## src/rtl/ball_pkg.sv

```systemverilog
// Shared types and fixed-point constants for the ball trajectory block.
// Positions are signed Q11.4 and velocities are signed Q7.4.
package ball_pkg;

  localparam int FRAC     = 4;
  localparam int POS_W    = 16;
  localparam int VEL_W    = 12;
  localparam int PIX_W    = 10;
  localparam int SCREEN_H = 480;

  typedef enum logic [1:0] {
    IDLE   = 2'd0,
    FLIGHT = 2'd1,
    RESULT = 2'd2
  } state_t;

  // Convert a whole-pixel coordinate to the internal fixed-point position format.
  function automatic logic signed [POS_W-1:0] to_fixed(input int px);
    return POS_W'(px <<< FRAC);
  endfunction

endpackage

```

## src/rtl/ball_axis_step.sv

```systemverilog
// One axis of ball motion: next position/velocity selection (re-arm, launch, integrate)
// and conversion of the next position to a clamped whole-pixel coordinate.
module ball_axis_step
  import ball_pkg::*;
#(
  parameter int ACCEL   = 0,
  parameter int V_LIMIT = 2047,
  parameter int PIX_MAX = 639
) (
  input  logic signed [POS_W-1:0] i_pos,
  input  logic signed [VEL_W-1:0] i_vel,
  input  logic                    i_step,
  input  logic                    i_launch,
  input  logic signed [VEL_W-1:0] i_launch_vel,
  input  logic                    i_rearm,
  input  logic signed [POS_W-1:0] i_start_pos,
  output logic signed [POS_W-1:0] o_pos_next,
  output logic signed [VEL_W-1:0] o_vel_next,
  output logic        [PIX_W-1:0] o_pix_next
);

  localparam int VS_W      = VEL_W + 1;
  localparam int PIX_INT_W = POS_W - FRAC;

  localparam logic signed [VS_W-1:0]      ACC_E     = VS_W'(ACCEL);
  localparam logic signed [VS_W-1:0]      LIM_P     = VS_W'(V_LIMIT);
  localparam logic signed [VS_W-1:0]      LIM_N     = VS_W'(-V_LIMIT);
  localparam logic signed [PIX_INT_W-1:0] PIX_MAX_S = PIX_INT_W'(PIX_MAX);
  localparam logic        [PIX_W-1:0]     PIX_MAX_U = PIX_W'(PIX_MAX);

  logic signed [POS_W-1:0]     w_vel_ext;
  logic signed [POS_W-1:0]     w_pos_sum;
  logic signed [VS_W-1:0]      w_vel_sum;
  logic signed [VEL_W-1:0]     w_vel_sat;
  logic signed [PIX_INT_W-1:0] w_pix_int;

  // The position integrates with the pre-update velocity; acceleration lands afterwards.
  assign w_vel_ext = {{(POS_W-VEL_W){i_vel[VEL_W-1]}}, i_vel};
  assign w_pos_sum = i_pos + w_vel_ext;
  assign w_vel_sum = {i_vel[VEL_W-1], i_vel} + ACC_E;

  always_comb begin
    w_vel_sat = w_vel_sum[VEL_W-1:0];
    if (w_vel_sum > LIM_P) begin
      w_vel_sat = LIM_P[VEL_W-1:0];
    end else if (w_vel_sum < LIM_N) begin
      w_vel_sat = LIM_N[VEL_W-1:0];
    end
  end

  always_comb begin
    o_pos_next = i_pos;
    o_vel_next = i_vel;
    if (i_rearm) begin
      o_pos_next = i_start_pos;
      o_vel_next = '0;
    end else if (i_launch) begin
      o_vel_next = i_launch_vel;
    end else if (i_step) begin
      o_pos_next = w_pos_sum;
      o_vel_next = w_vel_sat;
    end
  end

  // Floor to whole pixels, then clamp only the displayed value.
  assign w_pix_int = o_pos_next[POS_W-1:FRAC];

  always_comb begin
    o_pix_next = w_pix_int[PIX_W-1:0];
    if (w_pix_int[PIX_INT_W-1]) begin
      o_pix_next = '0;
    end else if (w_pix_int > PIX_MAX_S) begin
      o_pix_next = PIX_MAX_U;
    end
  end

endmodule

```

## src/rtl/ball_trajectory.sv

```systemverilog
// Basketball shot integrator: launches on shoot, steps once per frame_tick under gravity,
// detects score/miss, holds the result for HOLD_FRAMES frames and re-arms at the start.
module ball_trajectory
  import ball_pkg::*;
#(
  parameter int START_X     = 10,
  parameter int START_Y     = 300,
  parameter int GRAV        = 2,
  parameter int VY_MAX      = 127,
  parameter int HOOP_X_MIN  = 560,
  parameter int HOOP_X_MAX  = 600,
  parameter int HOOP_Y      = 200,
  parameter int FLOOR_Y     = 470,
  parameter int SCREEN_W    = 640,
  parameter int HOLD_FRAMES = 60
) (
  input  logic              CLK25MHZ,
  input  logic              reset,
  input  logic              frame_tick,
  input  logic              shoot,
  input  logic signed [7:0] vel_x0,
  input  logic signed [7:0] vel_y0,
  output logic [PIX_W-1:0]  ball_x,
  output logic [PIX_W-1:0]  ball_y,
  output logic              in_flight,
  output logic              score_pulse,
  output logic              miss_pulse,
  output logic [1:0]        state
);

  localparam int HOLD_W = $clog2(HOLD_FRAMES + 1);
  localparam logic [HOLD_W-1:0] HOLD_LAST = HOLD_W'(HOLD_FRAMES - 1);

  localparam logic signed [POS_W-1:0] START_X_FX = to_fixed(START_X);
  localparam logic signed [POS_W-1:0] START_Y_FX = to_fixed(START_Y);
  localparam logic signed [POS_W-1:0] HOOP_Y_FX  = to_fixed(HOOP_Y);
  localparam logic signed [POS_W-1:0] HX_MIN_FX  = to_fixed(HOOP_X_MIN);
  localparam logic signed [POS_W-1:0] HX_MAX_FX  = to_fixed(HOOP_X_MAX);
  localparam logic signed [POS_W-1:0] FLOOR_FX   = to_fixed(FLOOR_Y);
  localparam logic signed [POS_W-1:0] SCREEN_FX  = to_fixed(SCREEN_W);

  state_t                  r_state, w_state_next;
  logic signed [POS_W-1:0] r_pos_x, r_pos_y;
  logic signed [VEL_W-1:0] r_vel_x, r_vel_y;
  logic [HOLD_W-1:0]       r_hold, w_hold_next;
  logic [PIX_W-1:0]        r_ball_x, r_ball_y;
  logic                    r_in_flight, r_score, r_miss;

  logic                    w_launch, w_step, w_rearm;
  logic                    w_score, w_miss, w_hit_score, w_hit_miss;
  logic signed [POS_W-1:0] w_pos_x_next, w_pos_y_next;
  logic signed [VEL_W-1:0] w_vel_x_next, w_vel_y_next;
  logic signed [VEL_W-1:0] w_launch_vx, w_launch_vy;
  logic [PIX_W-1:0]        w_pix_x_next, w_pix_y_next;

  // Shoot takes priority over a same-cycle tick because integration only runs in FLIGHT.
  assign w_launch    = (r_state == IDLE) && shoot;
  assign w_step      = (r_state == FLIGHT) && frame_tick;
  assign w_rearm     = (r_state == RESULT) && frame_tick && (r_hold == HOLD_LAST);
  assign w_launch_vx = {{(VEL_W-8){vel_x0[7]}}, vel_x0};
  assign w_launch_vy = {{(VEL_W-8){vel_y0[7]}}, vel_y0};

  ball_axis_step #(
    .ACCEL   (0),
    .V_LIMIT ((1 << (VEL_W-1)) - 1),
    .PIX_MAX (SCREEN_W - 1)
  ) u_axis_x (
    .i_pos        (r_pos_x),
    .i_vel        (r_vel_x),
    .i_step       (w_step),
    .i_launch     (w_launch),
    .i_launch_vel (w_launch_vx),
    .i_rearm      (w_rearm),
    .i_start_pos  (START_X_FX),
    .o_pos_next   (w_pos_x_next),
    .o_vel_next   (w_vel_x_next),
    .o_pix_next   (w_pix_x_next)
  );

  ball_axis_step #(
    .ACCEL   (GRAV),
    .V_LIMIT (VY_MAX),
    .PIX_MAX (SCREEN_H - 1)
  ) u_axis_y (
    .i_pos        (r_pos_y),
    .i_vel        (r_vel_y),
    .i_step       (w_step),
    .i_launch     (w_launch),
    .i_launch_vel (w_launch_vy),
    .i_rearm      (w_rearm),
    .i_start_pos  (START_Y_FX),
    .o_pos_next   (w_pos_y_next),
    .o_vel_next   (w_vel_y_next),
    .o_pix_next   (w_pix_y_next)
  );

  // Score means the ball crossed rim height downward this frame inside the hoop opening.
  assign w_hit_score = (r_pos_y < HOOP_Y_FX) && (w_pos_y_next >= HOOP_Y_FX) &&
                       (w_pos_x_next >= HX_MIN_FX) && (w_pos_x_next <= HX_MAX_FX);
  assign w_hit_miss  = (w_pos_y_next >= FLOOR_FX) || (w_pos_x_next >= SCREEN_FX) ||
                       w_pos_x_next[POS_W-1];

  always_comb begin
    // NOTE: every signal written here gets a default first, so no path can infer a latch.
    w_state_next = r_state;
    w_hold_next  = r_hold;
    w_score      = 1'b0;
    w_miss       = 1'b0;
    case (r_state)
      IDLE: begin
        if (w_launch) w_state_next = FLIGHT;
      end
      FLIGHT: begin
        if (w_step && w_hit_score) begin
          w_score      = 1'b1;
          w_state_next = RESULT;
          w_hold_next  = '0;
        end else if (w_step && w_hit_miss) begin
          w_miss       = 1'b1;
          w_state_next = RESULT;
          w_hold_next  = '0;
        end
      end
      RESULT: begin
        if (w_rearm) begin
          w_state_next = IDLE;
          w_hold_next  = '0;
        end else if (frame_tick) begin
          w_hold_next = r_hold + HOLD_W'(1);
        end
      end
      default: w_state_next = IDLE;
    endcase
  end

  // NOTE: registers use non-blocking assignments so every flop samples pre-edge values.
  always_ff @(posedge CLK25MHZ or posedge reset) begin
    if (reset) begin
      r_state     <= IDLE;
      r_pos_x     <= START_X_FX;
      r_pos_y     <= START_Y_FX;
      r_vel_x     <= '0;
      r_vel_y     <= '0;
      r_hold      <= '0;
      r_ball_x    <= PIX_W'(START_X);
      r_ball_y    <= PIX_W'(START_Y);
      r_in_flight <= 1'b0;
      r_score     <= 1'b0;
      r_miss      <= 1'b0;
    end else begin
      r_state     <= w_state_next;
      r_pos_x     <= w_pos_x_next;
      r_pos_y     <= w_pos_y_next;
      r_vel_x     <= w_vel_x_next;
      r_vel_y     <= w_vel_y_next;
      r_hold      <= w_hold_next;
      r_ball_x    <= w_pix_x_next;
      r_ball_y    <= w_pix_y_next;
      r_in_flight <= (w_state_next == FLIGHT);
      r_score     <= w_score;
      r_miss      <= w_miss;
    end
  end

  assign ball_x      = r_ball_x;
  assign ball_y      = r_ball_y;
  assign in_flight   = r_in_flight;
  assign score_pulse = r_score;
  assign miss_pulse  = r_miss;
  assign state       = r_state;

endmodule
```

## config.mk

```make
export PLATFORM = ihp-sg13g2
export DESIGN_NAME = ball_trajectory
export DESIGN_NICKNAME = d
export VERILOG_FILES = /design/src/rtl/ball_pkg.sv /design/src/rtl/ball_axis_step.sv /design/src/rtl/ball_trajectory.sv
export SDC_FILE = /design/constraint.sdc
export NUM_CORES = 1
export LEC_CHECK = 0
export BUFFER_PORTS_ARGS = -buffer_cell sg13g2_buf_4
export CAP_MARGIN = 20
export CORE_MARGIN = 22
export CORE_UTILIZATION = 66
export DETAILED_ROUTE_END_ITERATION = 10
export PLACE_DENSITY = 0.85
export SLEW_MARGIN = 20
export SYNTH_ARGS = -nofsm -noshare
export SYNTH_HDL_FRONTEND = slang
export SYNTH_SLANG_ARGS = --single-unit
```

## constraint.sdc

```tcl
create_clock -name CLK25MHZ -period 5.37 [get_ports CLK25MHZ]
set_input_delay 0.8055 -clock CLK25MHZ [delete_from_list [all_inputs] [get_ports CLK25MHZ]]
set_output_delay 0.8055 -clock CLK25MHZ [all_outputs]
set_load 0.01 [all_outputs]
```

== Word level (Yosys, flattened, before mapping) ==
Index checks and enable logic that the tools add are counted.
Widths: inputs -> output; s select.
Storage, ports and cells
  input bits: 20
  output and inout port bits: 25
  word-level logic and storage cells: 85
  register bits after elaboration: 87
Cells by class
  reductions and logical operators: 17
  add/sub/neg operators: 4
  order comparisons: 12
  equal/unequal tests: 6
  multiplexer cells: 35
Operators with widths (number)
  $mux 12: 10
  $mux 16: 6
  $mux 10: 4
  $add 16x12->16: 2
  $ge 16x15->1 const B: 2
  $mux 6: 4
  $ge 16x13->1 const B: 1
  $ge 16x14->1 const B: 1
  $le 16x15->1 const B: 1
  $lt 16x13->1 const B: 1
  $add 12x3->13 const B: 1
  $gt 13x8->1 const B: 1
  $lt 13x8->1 const B: 1
  $gt 12x10->1 const B: 1
  $gt 12x11->1 const B: 1
  $gt 12x12->1 const B: 1
  $lt 12x12->1 const B: 1
  $pmux 6 s2: 1
  $logic_and 1x1->1: 9
  $mux 2: 4
  $add 6x1->6 const B: 1
  $eq 6x6->1 const B: 1
  $pmux 2 s3: 1
  $mux 1: 5
  11 further kinds: 13

== Longest topological paths before layout ==
Gate-level depths: netlist (run 1).
  depth in word-level cells: 13
  gate-level depth with buffers: 15
  gate-level depth less buffers: 12

== By module ==
Synthesis (run 1) repeated with hierarchy kept, for this count alone.
Unflattened totals
  cells, all modules: 768
  area, all modules: 10760.8 um^2
By module, submodules not included
  ball_trajectory: cells each 191, times used 1, area an instance 5116.6 um^2
  ball_axis_step at u_axis_y: cells each 305, times used 1, area an instance 3040.7 um^2
  ball_axis_step at u_axis_x: cells each 272, times used 1, area an instance 2603.5 um^2

== Worst setup path after synthesis (run 1) ==
No wires, ideal clock.
  path type: input port to flip-flop
  from: input frame_tick
  to: register r_hold[4]
  stages on the path: 13
  data required time: 5.243 ns
  setup slack: 3.024 ns
  data arrival time: 2.219 ns
  cell sequence: nand3b_1 buf_2 buf_1 buf_4 a22oi_1 inv_1 a221oi_1 and2_1 nand4_1 nor3_2 a21oi_2 nand2b_2 o21ai_1
Between the ends
  word-level cells in the longest chain between the ends: 11
  elaborated cells between the ends (all ways): 27
RTL lines
  start, declared: line ball_trajectory.sv:19  | input logic frame_tick,
  $logic_and 1x1->1: line ball_trajectory.sv:58  | assign w_step = (r_state == FLIGHT) && frame_tick;
  $mux 16: line ball_axis_step.sv:59  | end else if (i_step) begin
  $mux 16: line ball_axis_step.sv:57  | end else if (i_launch) begin
  $mux 16: line ball_axis_step.sv:54  | if (i_rearm) begin
  $ge 16x13->1: line ball_trajectory.sv:98  | assign w_hit_score = (r_pos_y < HOOP_Y_FX) && (w_pos_y_next >= HOOP_Y_FX) &&
  $logic_and 1x1->1 (2 in series): line ball_trajectory.sv:98
  $logic_and 1x1->1: line ball_trajectory.sv:99  | (w_pos_x_next >= HX_MIN_FX) && (w_pos_x_next <= HX_MAX_FX);
  $logic_and 1x1->1: line ball_trajectory.sv:114  | if (w_step && w_hit_score) begin
  $ne 3x1->1 (no line) / $mux 6 (equally long branches)
  $reduce_and 3->1 (no line) / $pmux 6 s2 (equally long branches)
  end signal, assigned: line ball_trajectory.sv:156  | r_hold <= w_hold_next;
  end, declared: line ball_trajectory.sv:45  | logic [HOLD_W-1:0] r_hold, w_hold_next;
Several ways; a longest one is shown, not always the timed one.
A chain may end at the register's enable or synchronous reset.

== Worst setup path after layout (run 1) ==
  from: register r_vel_x[1]
  to: register r_hold[4]
Between the ends
  word-level cells in the longest chain between the ends: 10
  elaborated cells between the ends (all ways): 17
RTL lines
  start, declared: line ball_trajectory.sv:44  | logic signed [VEL_W-1:0] r_vel_x, r_vel_y;
  start signal, assigned: line ball_trajectory.sv:154  | r_vel_x <= w_vel_x_next;
  $add 16x12->16 *: line ball_axis_step.sv:39  | assign w_pos_sum = i_pos + w_vel_ext;
  $mux 16 *: line ball_axis_step.sv:59
  $mux 16 *: line ball_axis_step.sv:57
  $mux 16 *: line ball_axis_step.sv:54
  $ge 16x15->1 (on tied branches): line ball_trajectory.sv:99, ball_trajectory.sv:100
  $logic_and 1x1->1 / $logic_or 1x1->1 (equally long branches): line ball_trajectory.sv:98, ball_trajectory.sv:100
  $logic_and 1x1->1 / $logic_or 1x1->1 (equally long branches): line ball_trajectory.sv:99, ball_trajectory.sv:100
  $logic_and 1x1->1 (on tied branches): line ball_trajectory.sv:114, ball_trajectory.sv:118
  $ne 3x1->1 (no line) / $mux 6 (equally long branches)
  $reduce_and 3->1 (no line) / $pmux 6 s2 (equally long branches)
Mark *: on every way between the ends. The rest lies on a longest branch, timed or not.

==> flow_summary.toml, run 1 <==
[critical_path]
rr_startpoint = "r_vel_x[1]"
worstPathCellList = "a22oi_1 > or3_2 > nand3_1 > a221oi_1 > or3_1 > and4_2 > and2_1 > nand4_1 > nor3_2 > a21oi_2 > buf_1 > nand2b_2 > o21ai_1"
cp-end-kind = "register"
crit_path_end = "r_hold[4]"
start_kind = "register"
critPathRequiredTime_ns = 5.57
rr_worst_depth = 13
r2r_end = "r_hold[4]"
path_max_fanout = 8
crit_start = "r_vel_x[1]"
cpPeakStageDelay_ns = 0.40
slowest_stage = "a221oi_1"
r2r_slack_ns = 2.58
critPathKind = "register to register"
critical_path_arrival_ns = 2.99

[route]
num_vias = 5523
vias_per_cell = 6.97
drtIter0Drc = 488
wl_metal2_um = 10100
wl_metal4_um = 1620
wl_um = 20300
drc = 0
wire_per_inst_um = 25.6
top_layer = "Metal4"
route.metal3.wl_um = 8560
first_pass_iters = 5
ant_nets = 0

[logic_synthesis]
synth_nets = 759
ys_types = 40
yosys.area.top_type = "dfrbpq_1"
syn_area_per_cell_sq_um = 13.9
ys_warn_count = 1
yosysSeqAreaShare_pct = 37.3
yosysTopAreaCellShare_pct = 37.3
synthesis.instances = 739
synthTopCellsByArea = "dfrbpq_1 (37%), nor2_1 (6.0%), o21ai_1 (5.1%), a21oi_1 (4.1%), a21o_1 (3.7%)"
ys_ff_latch = 78
synth_area_sq_um = 10200
synth_flop_cell = "dfrbpq_1"

[pwr]
power_uw = 2950
power.density_nw_per_um2 = 268
p_leak_uw = 0.318
max-vdd-ir-drop_mv = 2.71

[cts]
cts.sinks = 78
path_clk_slew_ns = 0.03
cts_buffers = 17
cts_tree = "done"
post_cts_resized = 0
clk_latency_ns = 0.34
cts_root_buf = "buf_4"
hold_buffers = 0
cts_max_level = 4
clockBufferDepth = 2
postCtsSetupBuffers = 0

[floorplanning]
core_sq_um = 15000
die_height_um = 169
num_rows = 32
dieArea_sq_um = 28400
taps = 0
io_pins = 45
die_w_um = 169
start_util_pct = 68.1

[timing]
final.setup.tns_ns = 0
rsz0062_at_grt = "false"
slew_headroom_pct = 84.6
fin_crit_sh_pct = 52.0
final.setup_skew_ns = 0.00492
finalHoldViolCount = 0
slew_viol_final = 0
drv_fanout = 1
period_minus_slack_ns = 2.79
clock.fmax_ghz = 0.358
setup-violations-final = 0
worst_pin_slew_ns = 0.386

[final_layout]
finalNonFillerCells = 792
regArea_sq_um = 3820
antenna_cells = 0
final_nets = 812
fillers = 702
final_util_pct = 73.1
multi_input_area_sq_um = 5520
drive_above_1_share_pct = 9.60
syn2layout_area_growth_pct = 7.41

[min_path]
holdCritPathClass = "register to register"

[placement]
portBuffers = 43
gp_congestion = 0.531
dp_hpwl_um = 16100
dp.cells = 773

[global_routing]
grt_pass1_vias = 5211
grt_max_degree = 17
grt_pass1_wl_um = 32700
overflow = 0
grt_antenna_before_repair = 0
grtUsageTotal_pct = 9.74

[run_status]
status = "finished with violations"
violations = "max-fanout violations"

[run]
cap_violations = 0
[final cells by class]
type                       count  area share [%]
clock inverter                 2          0.0990
sequential                    78            34.7
clock buffer                  17            3.56
inverter                      50            2.47
timing repair buffer          92            8.91
tie                            1          0.0660
multi-input combinational    552            50.1
[cells in the mapped netlist (all sizes together), types with 9 or more instances]
library cell  instances
nor3                 18
a22oi                15
nor4                 15
inv                  50
a221oi               16
nand3                39
or2                  20
nor2                 87
and2                 30
xnor2                19
nand2b               24
buf                  58
dfrbpq               78
a21o                 30
a21oi                49
mux2                 14
o21ai                58
nand2                52
or3                   9
nor2b                13
[kinds of logic after synthesis]
logic type / Yosys count / synth area share (%)
AO/OA/AOI/OAI: 168 / 17.2
XOR/XNOR: 27 / 3.83
buffers and inverters: 108 / 8.75
flip-flops: 78 / 37.3
multiplexers: 14 / 2.52
other: 1 / 0.0709
AND/OR/NAND/NOR: 343 / 30.3
[sequential cells by signal, summed over array words and instances, names as in the netlist]
signal	flops
r_pos_x	16
score_pulse	1
r_vel_x	9
state	1
r_pos_y	16
ball_y	9
miss_pulse	1
r_vel_y	8
r_hold	6
ball_x	10
in_flight	1
[cell usage in the layout, fill, tap and decap left out, drive strengths merged]
| master | netlist | layout |
|---|---|---|
| a21o | 30 | 30 |
| a21oi | 49 | 49 |
| a221oi | 16 | 16 |
| a22oi | 15 | 15 |
| and2 | 30 | 30 |
| and3 | 8 | 8 |
| and4 | 7 | 7 |
| buf | 58 | 109 |
| dfrbpq | 78 | 78 |
| inv | 50 | 52 |
| mux2 | 14 | 14 |
| nand2 | 52 | 52 |
| nand2b | 24 | 24 |
| nand3 | 39 | 39 |
| nand3b | 8 | 8 |
| nand4 | 7 | 7 |
| nor2 | 87 | 87 |
| nor2b | 13 | 13 |
| nor3 | 18 | 18 |
| nor4 | 15 | 15 |
| o21ai | 58 | 58 |
| or2 | 20 | 20 |
| or3 | 9 | 9 |
| or4 | 6 | 6 |
| tielo | 1 | 1 |
| xnor2 | 19 | 19 |
| xor2 | 8 | 8 |
[per-layer routing]
metal,up-vias,global-route usage (%)
Metal1,2686,-
Metal2,2528,25.9
Metal3,309,14.1
Metal4,0,0.400
Metal5,-,0
[worst max-delay path: cells and delay by family, from the launching register on]
kind / cells / cell delay (ns)
buf+inv: 1 / 0.15
compound gates: 4 / 0.88
simple gates: 8 / 1.35
flops: 1 / 0.27
[worst min path at each step]
stage,start,slack (ns),end,cells past startpoint
floorplan,r_hold[2],0.28,r_hold[2],2
CTS,r_hold[2],0.31,r_hold[2],2
finish,r_hold[2],0.31,r_hold[2],2
detailed placement,r_hold[2],0.30,r_hold[2],2
global route,r_hold[5],0.34,r_hold[5],2
global placement,r_hold[5],0.30,r_hold[5],2
[metrics by stage]
stage	setup slack [ns]	hold slack [ns]	instance area, sq um
after floorplan	3.00	0.278	10200
after global placement	2.55	0.295	10600
after detailed placement	2.43	0.305	10600
after CTS	2.64	0.314	11000
after global routing	2.39	0.337	11000
final	2.58	0.312	11000
[report_power, final]
| group | total [uW] | switching (uW) | internal [uW] |
|---|---|---|---|
| sequential | 1260 | 171 | 1090 |
| clock | 377 | 151 | 226 |
| combinational | 1310 | 765 | 543 |
No activity file was read; power rests on OpenSTA's default activity.
==> run 2: changes to the inputs <==
CORE_UTILIZATION = 61   (was 66)
PLACE_DENSITY = 0.79   (was 0.85)
clock period = 2.8 ns   (was 5.37 ns; I/O delays follow)
==> run 2 against run 1 <==
  * The run still ends with max-fanout violations unresolved
  * Highest routed layer is now Metal5
  * Largest power group unchanged
  * Clock power increased by 95%
  * Largest cell class unchanged
  * Cell count rose by 0.76%
  * Register-to-register slack got worse by 2.4 ns
  * Worst hold slack worse by 0.062 ns
==> flow_summary.toml, run 2 (synthesis results as in run 1) <==
[timing]
final.setup.tns_ns = 0
rsz0062_at_grt = "false"
slew_viol_final = 0
final.setup_skew_ns = 0.0120
finalHoldViolCount = 0
worst_pin_slew_ns = 0.357
setup-violations-final = 0
drv_fanout = 1
clock.fmax_ghz = 0.381
fin_crit_sh_pct = 93.8
period_minus_slack_ns = 2.63
slew_headroom_pct = 85.8

[cts]
cts_tree = "done"
cts_max_level = 4
clk_latency_ns = 0.34
cts_buffers = 17
post_cts_resized = 0
clockBufferDepth = 2
hold_buffers = 0
path_clk_slew_ns = 0.04
cts_root_buf = "buf_4"
cts.sinks = 78

[global_routing]
grt_max_degree = 17
grt_pass1_vias = 5196
grtUsageTotal_pct = 9.20
overflow = 0
grt_pass1_wl_um = 33000
grt_antenna_before_repair = 0

[placement]
gp_congestion = 0.511
dpl_cell_area_sq_um = 10600
dp_hpwl_um = 16100
portBuffers = 43
dp.cells = 776

[floorplanning]
io_pins = 45
num_rows = 34
start_util_pct = 61.7
die_w_um = 174
die_height_um = 174
dieArea_sq_um = 30100
taps = 0
core_sq_um = 16600

[pwr]
power.clock.fraction_pct = 13.0
switchingPower_uw = 2060
p_comb_share_pct = 44.0
p_sw_share_pct = 36.6
max-vdd-ir-drop_mv = 5.17
internal-power_uw = 3580
p_seq_share_pct = 42.9
power.density_nw_per_um2 = 511
p_leak_uw = 0.410

[critical_path]
start_kind = "register"
critical_path_arrival_ns = 2.83
critPathKind = "register to register"
critPathRequiredTime_ns = 3.00
path_max_fanout = 8
cp-end-kind = "register"

[min_path]
holdCritPathClass = "input pin to register"

[final_layout]
final_nets = 818
layout_commonest_cell = "nor2_1"
mostFrequentLayoutCells = "nor2_1 (84), dfrbpq_1 (78), o21ai_1 (58), buf_1 (55), inv_1 (52)"
finalNonFillerCells = 798
regArea_sq_um = 3820
syn2layout_area_growth_pct = 7.83
antenna_cells = 0
fillers = 840
final_area_sq_um = 11000
drive_above_1_share_pct = 9.52
multi_input_area_sq_um = 5520

[route]
vias_per_cell = 6.91
drc = 0
wl_um = 20500
drtIter0Drc = 390
num_vias = 5514
ant_nets = 0
wire_per_inst_um = 25.7
first_pass_iters = 4

[run_status]
violations = "max-fanout violations"
status = "finished with violations"

[run]
cap_violations = 0
## run 2: what timing repair did
action,CTS,global route
setup buffers,0,3
setup endpoints to repair,0,2
hold endpoints to repair,0,0
## run 2: final cells by class
cell class | instances | share of cell area (%)
sequential | 78 | 34.6
clock buffer | 17 | 3.55
timing repair buffer | 98 | 9.27
tie | 1 | 0.0657
inverter | 50 | 2.46
multi-input combinational | 552 | 50.0
clock inverter | 2 | 0.0986
## run 2: stage by stage
stage,worst slack (ns),util (%),power [uW],hold slack [ns]
after floorplan,0.761,-,4360,0.278
after global placement,0.401,64.0,4740,0.296
after detailed placement,0.231,64.0,4850,0.308
after CTS,0.230,66.4,5600,0.239
after global routing,0.0118,66.5,6000,0.230
final,0.174,66.5,5640,0.250
## run 2: metal layers
layer	track usage (%)	wire length (um)	vias up
Metal4	0.404	1660	2
Metal3	13.7	8710	314
Metal1	-	-	2705
Metal5	0	6	-
Metal2	24.0	10100	2493
## run 2: power groups by stage
stage               registers [uW]  logic, uW  clock network (uW)
finish                        2420       2480                 734
global route                  2460       2740                 787
CTS                           2420       2440                 745
detailed placement            2430       2420                   0
global placement              2410       2330                   0
floorplan                     2250       2110                   0
## run 2: path summary, 6_finish.rpt
check,startpoint,to,slack (ns),cells after the start
worst max-delay path,r_vel_x[1],r_hold[5],0.17,13
worst min-delay path,vel_x0[5],r_vel_x[5],0.25,3
worst max register to register,r_vel_x[1],r_hold[5],0.17,13
worst min register to register,r_hold[5],r_hold[5],0.32,2
max in group asynchronous,reset,r_pos_y[14],1.67,5
min in group asynchronous,reset,r_pos_x[8],0.61,3
## run 2: critical path, stage by stage, from the launching register on
cell	delay, ns
dfrbpq_1	0.26
a22oi_1	0.23
or3_2	0.18
nand3_1	0.16
a221oi_1	0.36
or3_1	0.18
and4_2	0.21
and2_1	0.12
nand4_1	0.14
nor3_2	0.14
a21oi_2	0.16
buf_1	0.12
nand2b_2	0.13
o21ai_1	0.10
==> run 3: changes to the inputs <==
ABC_AREA = 1   (was default)
CORE_UTILIZATION = 60   (was 61)
==> run 3 against run 2 <==
  * The flow still finishes with violations (max-fanout violations)
  * Wire length decreased by 18%
  * Setup slack improved by 0.051 ns
  * Sequential power about the same
  * Clock power decreased by 1%
  * Non-clock buffer count decreased by 7
  * Critical path depth increased by 15
  * Design area decreased by 8.9%
  * Cell count decreased by 4.1%
  * Clock skew decreased by 0.0062 ns
  * Power decreased by 0.38%
  * Maximum frequency increased by 2.0%
  * Combinational power about the same
  * Critical endpoint is now r_hold[4]
==> flow_summary.toml, run 3 <==
[timing]
final.setup_skew_ns = 0.00573
finalHoldViolCount = 0
slew_headroom_pct = 88.6
setup_slack_ns = 0.224
clock.fmax_ghz = 0.388
drv_fanout = 1
fin_crit_sh_pct = 92.0
setup-violations-final = 0
period_minus_slack_ns = 2.58
final.setup.tns_ns = 0
hold_ws_ns = 0.256
slew_viol_final = 0
worst_pin_slew_ns = 0.286

[route]
wl_um = 16700
ant_nets = 0
first_pass_iters = 4
drc = 0
wire_per_inst_um = 21.9
drtIter0Drc = 296
num_vias = 4502
vias_per_cell = 5.88

[final_layout]
antenna_cells = 0
regArea_sq_um = 3820
drive_above_1_share_pct = 16.7
multi_input_area_sq_um = 4210
layout_commonest_cell = "inv_1"
fillers = 751
final_util_pct = 68.2
mostFrequentLayoutCells = "inv_1 (110), nand2_1 (106), dfrbpq_1 (77), nor2_1 (63), nand3_1 (61)"
syn2layout_area_growth_pct = 12.7
final_nets = 785

[logic_synthesis]
syn_area_per_cell_sq_um = 13.2
synth_area_sq_um = 8930
yosysSeqAreaShare_pct = 42.8
ys_warn_count = 1
yosysTopAreaCellShare_pct = 42.8
synth_nets = 699
synthTopCellsByArea = "dfrbpq_1 (43%), nand2_1 (8.8%), inv_1 (6.6%), nand3_1 (6.2%), nand2_2 (5.4%)"
synthesis.instances = 679
ys_types = 28
yosys.area.top_type = "dfrbpq_1"
synth_flop_cell = "dfrbpq_1"
ys_ff_latch = 78
yosys-top-cells-count = "inv_1 (108), nand2_1 (108), dfrbpq_1 (78)"

[critical_path]
critPathRequiredTime_ns = 3.02
cpMostUsedCell = "nand2_2"
slowest_stage = "dfrbpq_2"
start_kind = "register"
critical_path_arrival_ns = 2.79
path_max_fanout = 6
cpPeakStageDelay_ns = 0.22
cp-end-kind = "register"
critPathKind = "register to register"

[floorplanning]
die_height_um = 166
core_sq_um = 14700
taps = 0
dieArea_sq_um = 27600
num_rows = 32
die_w_um = 166
start_util_pct = 60.6
io_pins = 45

[cts]
cts_root_buf = "buf_4"
cts_max_level = 4
cts_tree = "done"
clk_latency_ns = 0.33
cts_buffers = 17
cts.sinks = 78
path_clk_slew_ns = 0.03
clockBufferDepth = 2

[pwr]
power.density_nw_per_um2 = 559
max-vdd-ir-drop_mv = 9.41
p_leak_uw = 0.353

[run]
cap_violations = 0

[global_routing]
grtUsageTotal_pct = 8.30
grt_max_degree = 17
overflow = 0
grt_pass1_vias = 4466
grt_antenna_before_repair = 0
grt_pass1_wl_um = 27300

[min_path]
holdCritPathClass = "input pin to register"

[placement]
portBuffers = 43
gp_congestion = 0.513
pre_cts_ws_ns = 0.0848
dp_hpwl_um = 13100

[run_status]
violations = "max-fanout violations"
status = "finished with violations"
-- run 3: changes by cell type after synthesis, sizes merged, moves of 22 or more --
cell   before  now
a21o       30    0
and2       30    3
buf        58   24
inv        50  111
nand2      52  152
nand3      39   61
-- run 3: per-layer routing --
layer,part of all wire (%),GRT usage (%),wire (um),vias up
Metal2,53,22.0,8880,1978
Metal3,42,12.3,6970,155
Metal1,-,-,-,2369
Metal4,5.3,0,887,0
Metal5,0,0,0,-
-- run 3: path summary, 6_finish.rpt --
path / startpoint / to / slack, ns / depth (start not counted)
max: r_vel_y[1] / r_hold[4] / 0.22 / 28
min: vel_x0[6] / r_vel_x[6] / 0.26 / 3
max reg2reg: r_vel_y[1] / r_hold[4] / 0.22 / 28
min reg2reg: r_pos_y[0] / r_pos_y[0] / 0.31 / 2
max in group asynchronous: reset / ball_x[6] / 1.63 / 5
min in group asynchronous: reset / r_vel_y[1] / 0.44 / 2
-- run 3: metrics by stage --
step                area (sq um)  power (uW)  instances
floorplan                   8930        4190        679
global placement            9530        4690        736
detailed placement          9530        4800        736
CTS                         9940        5540        755
global route               10100        6000        765
finish                     10100        5620        765
-- run 3: final cells by class --
cell class,count,area share [%]
clock buffer,17,3.89
clock inverter,2,0.108
inverter,111,6.13
multi-input combinational,465,41.8
sequential,78,38.0
tie,1,0.0721
timing repair buffer,91,10.0
-- run 3: power by group --
group,switching (uW),total [uW],internal (uW)
Combinational,1500,2500,999
Clock,292,725,432
Sequential,228,2390,2170
-- run 3: what timing repair did --
action                                  4_1_cts  5_1_grt
hold buffers                                  0        0
resized for setup                             0       10
endpoints found under the setup margin        0        8
setup buffers                                 0       11
-- run 3: logic make-up (layout without fill, tap and decap cells) --
logic type	count (synthesis)	count (layout)	share of synthesized area, %
other	1	1	0.0813
buffers and inverters	135	221	10.3
DFF	78	78	42.8
AOI/OAI and AO/OA	96	96	9.83
xor gates and xnor gates	22	22	3.58
and+or+nand+nor	347	347	33.5
-- run 3: worst max-delay path, delay by kind of cell (launching register included) --
family,cells,cell delay (ns)
DFF,1,0.22
AOI/OAI and AO/OA,2,0.27
and+or+nand+nor,25,1.86
buffers and inverters,1,0.12
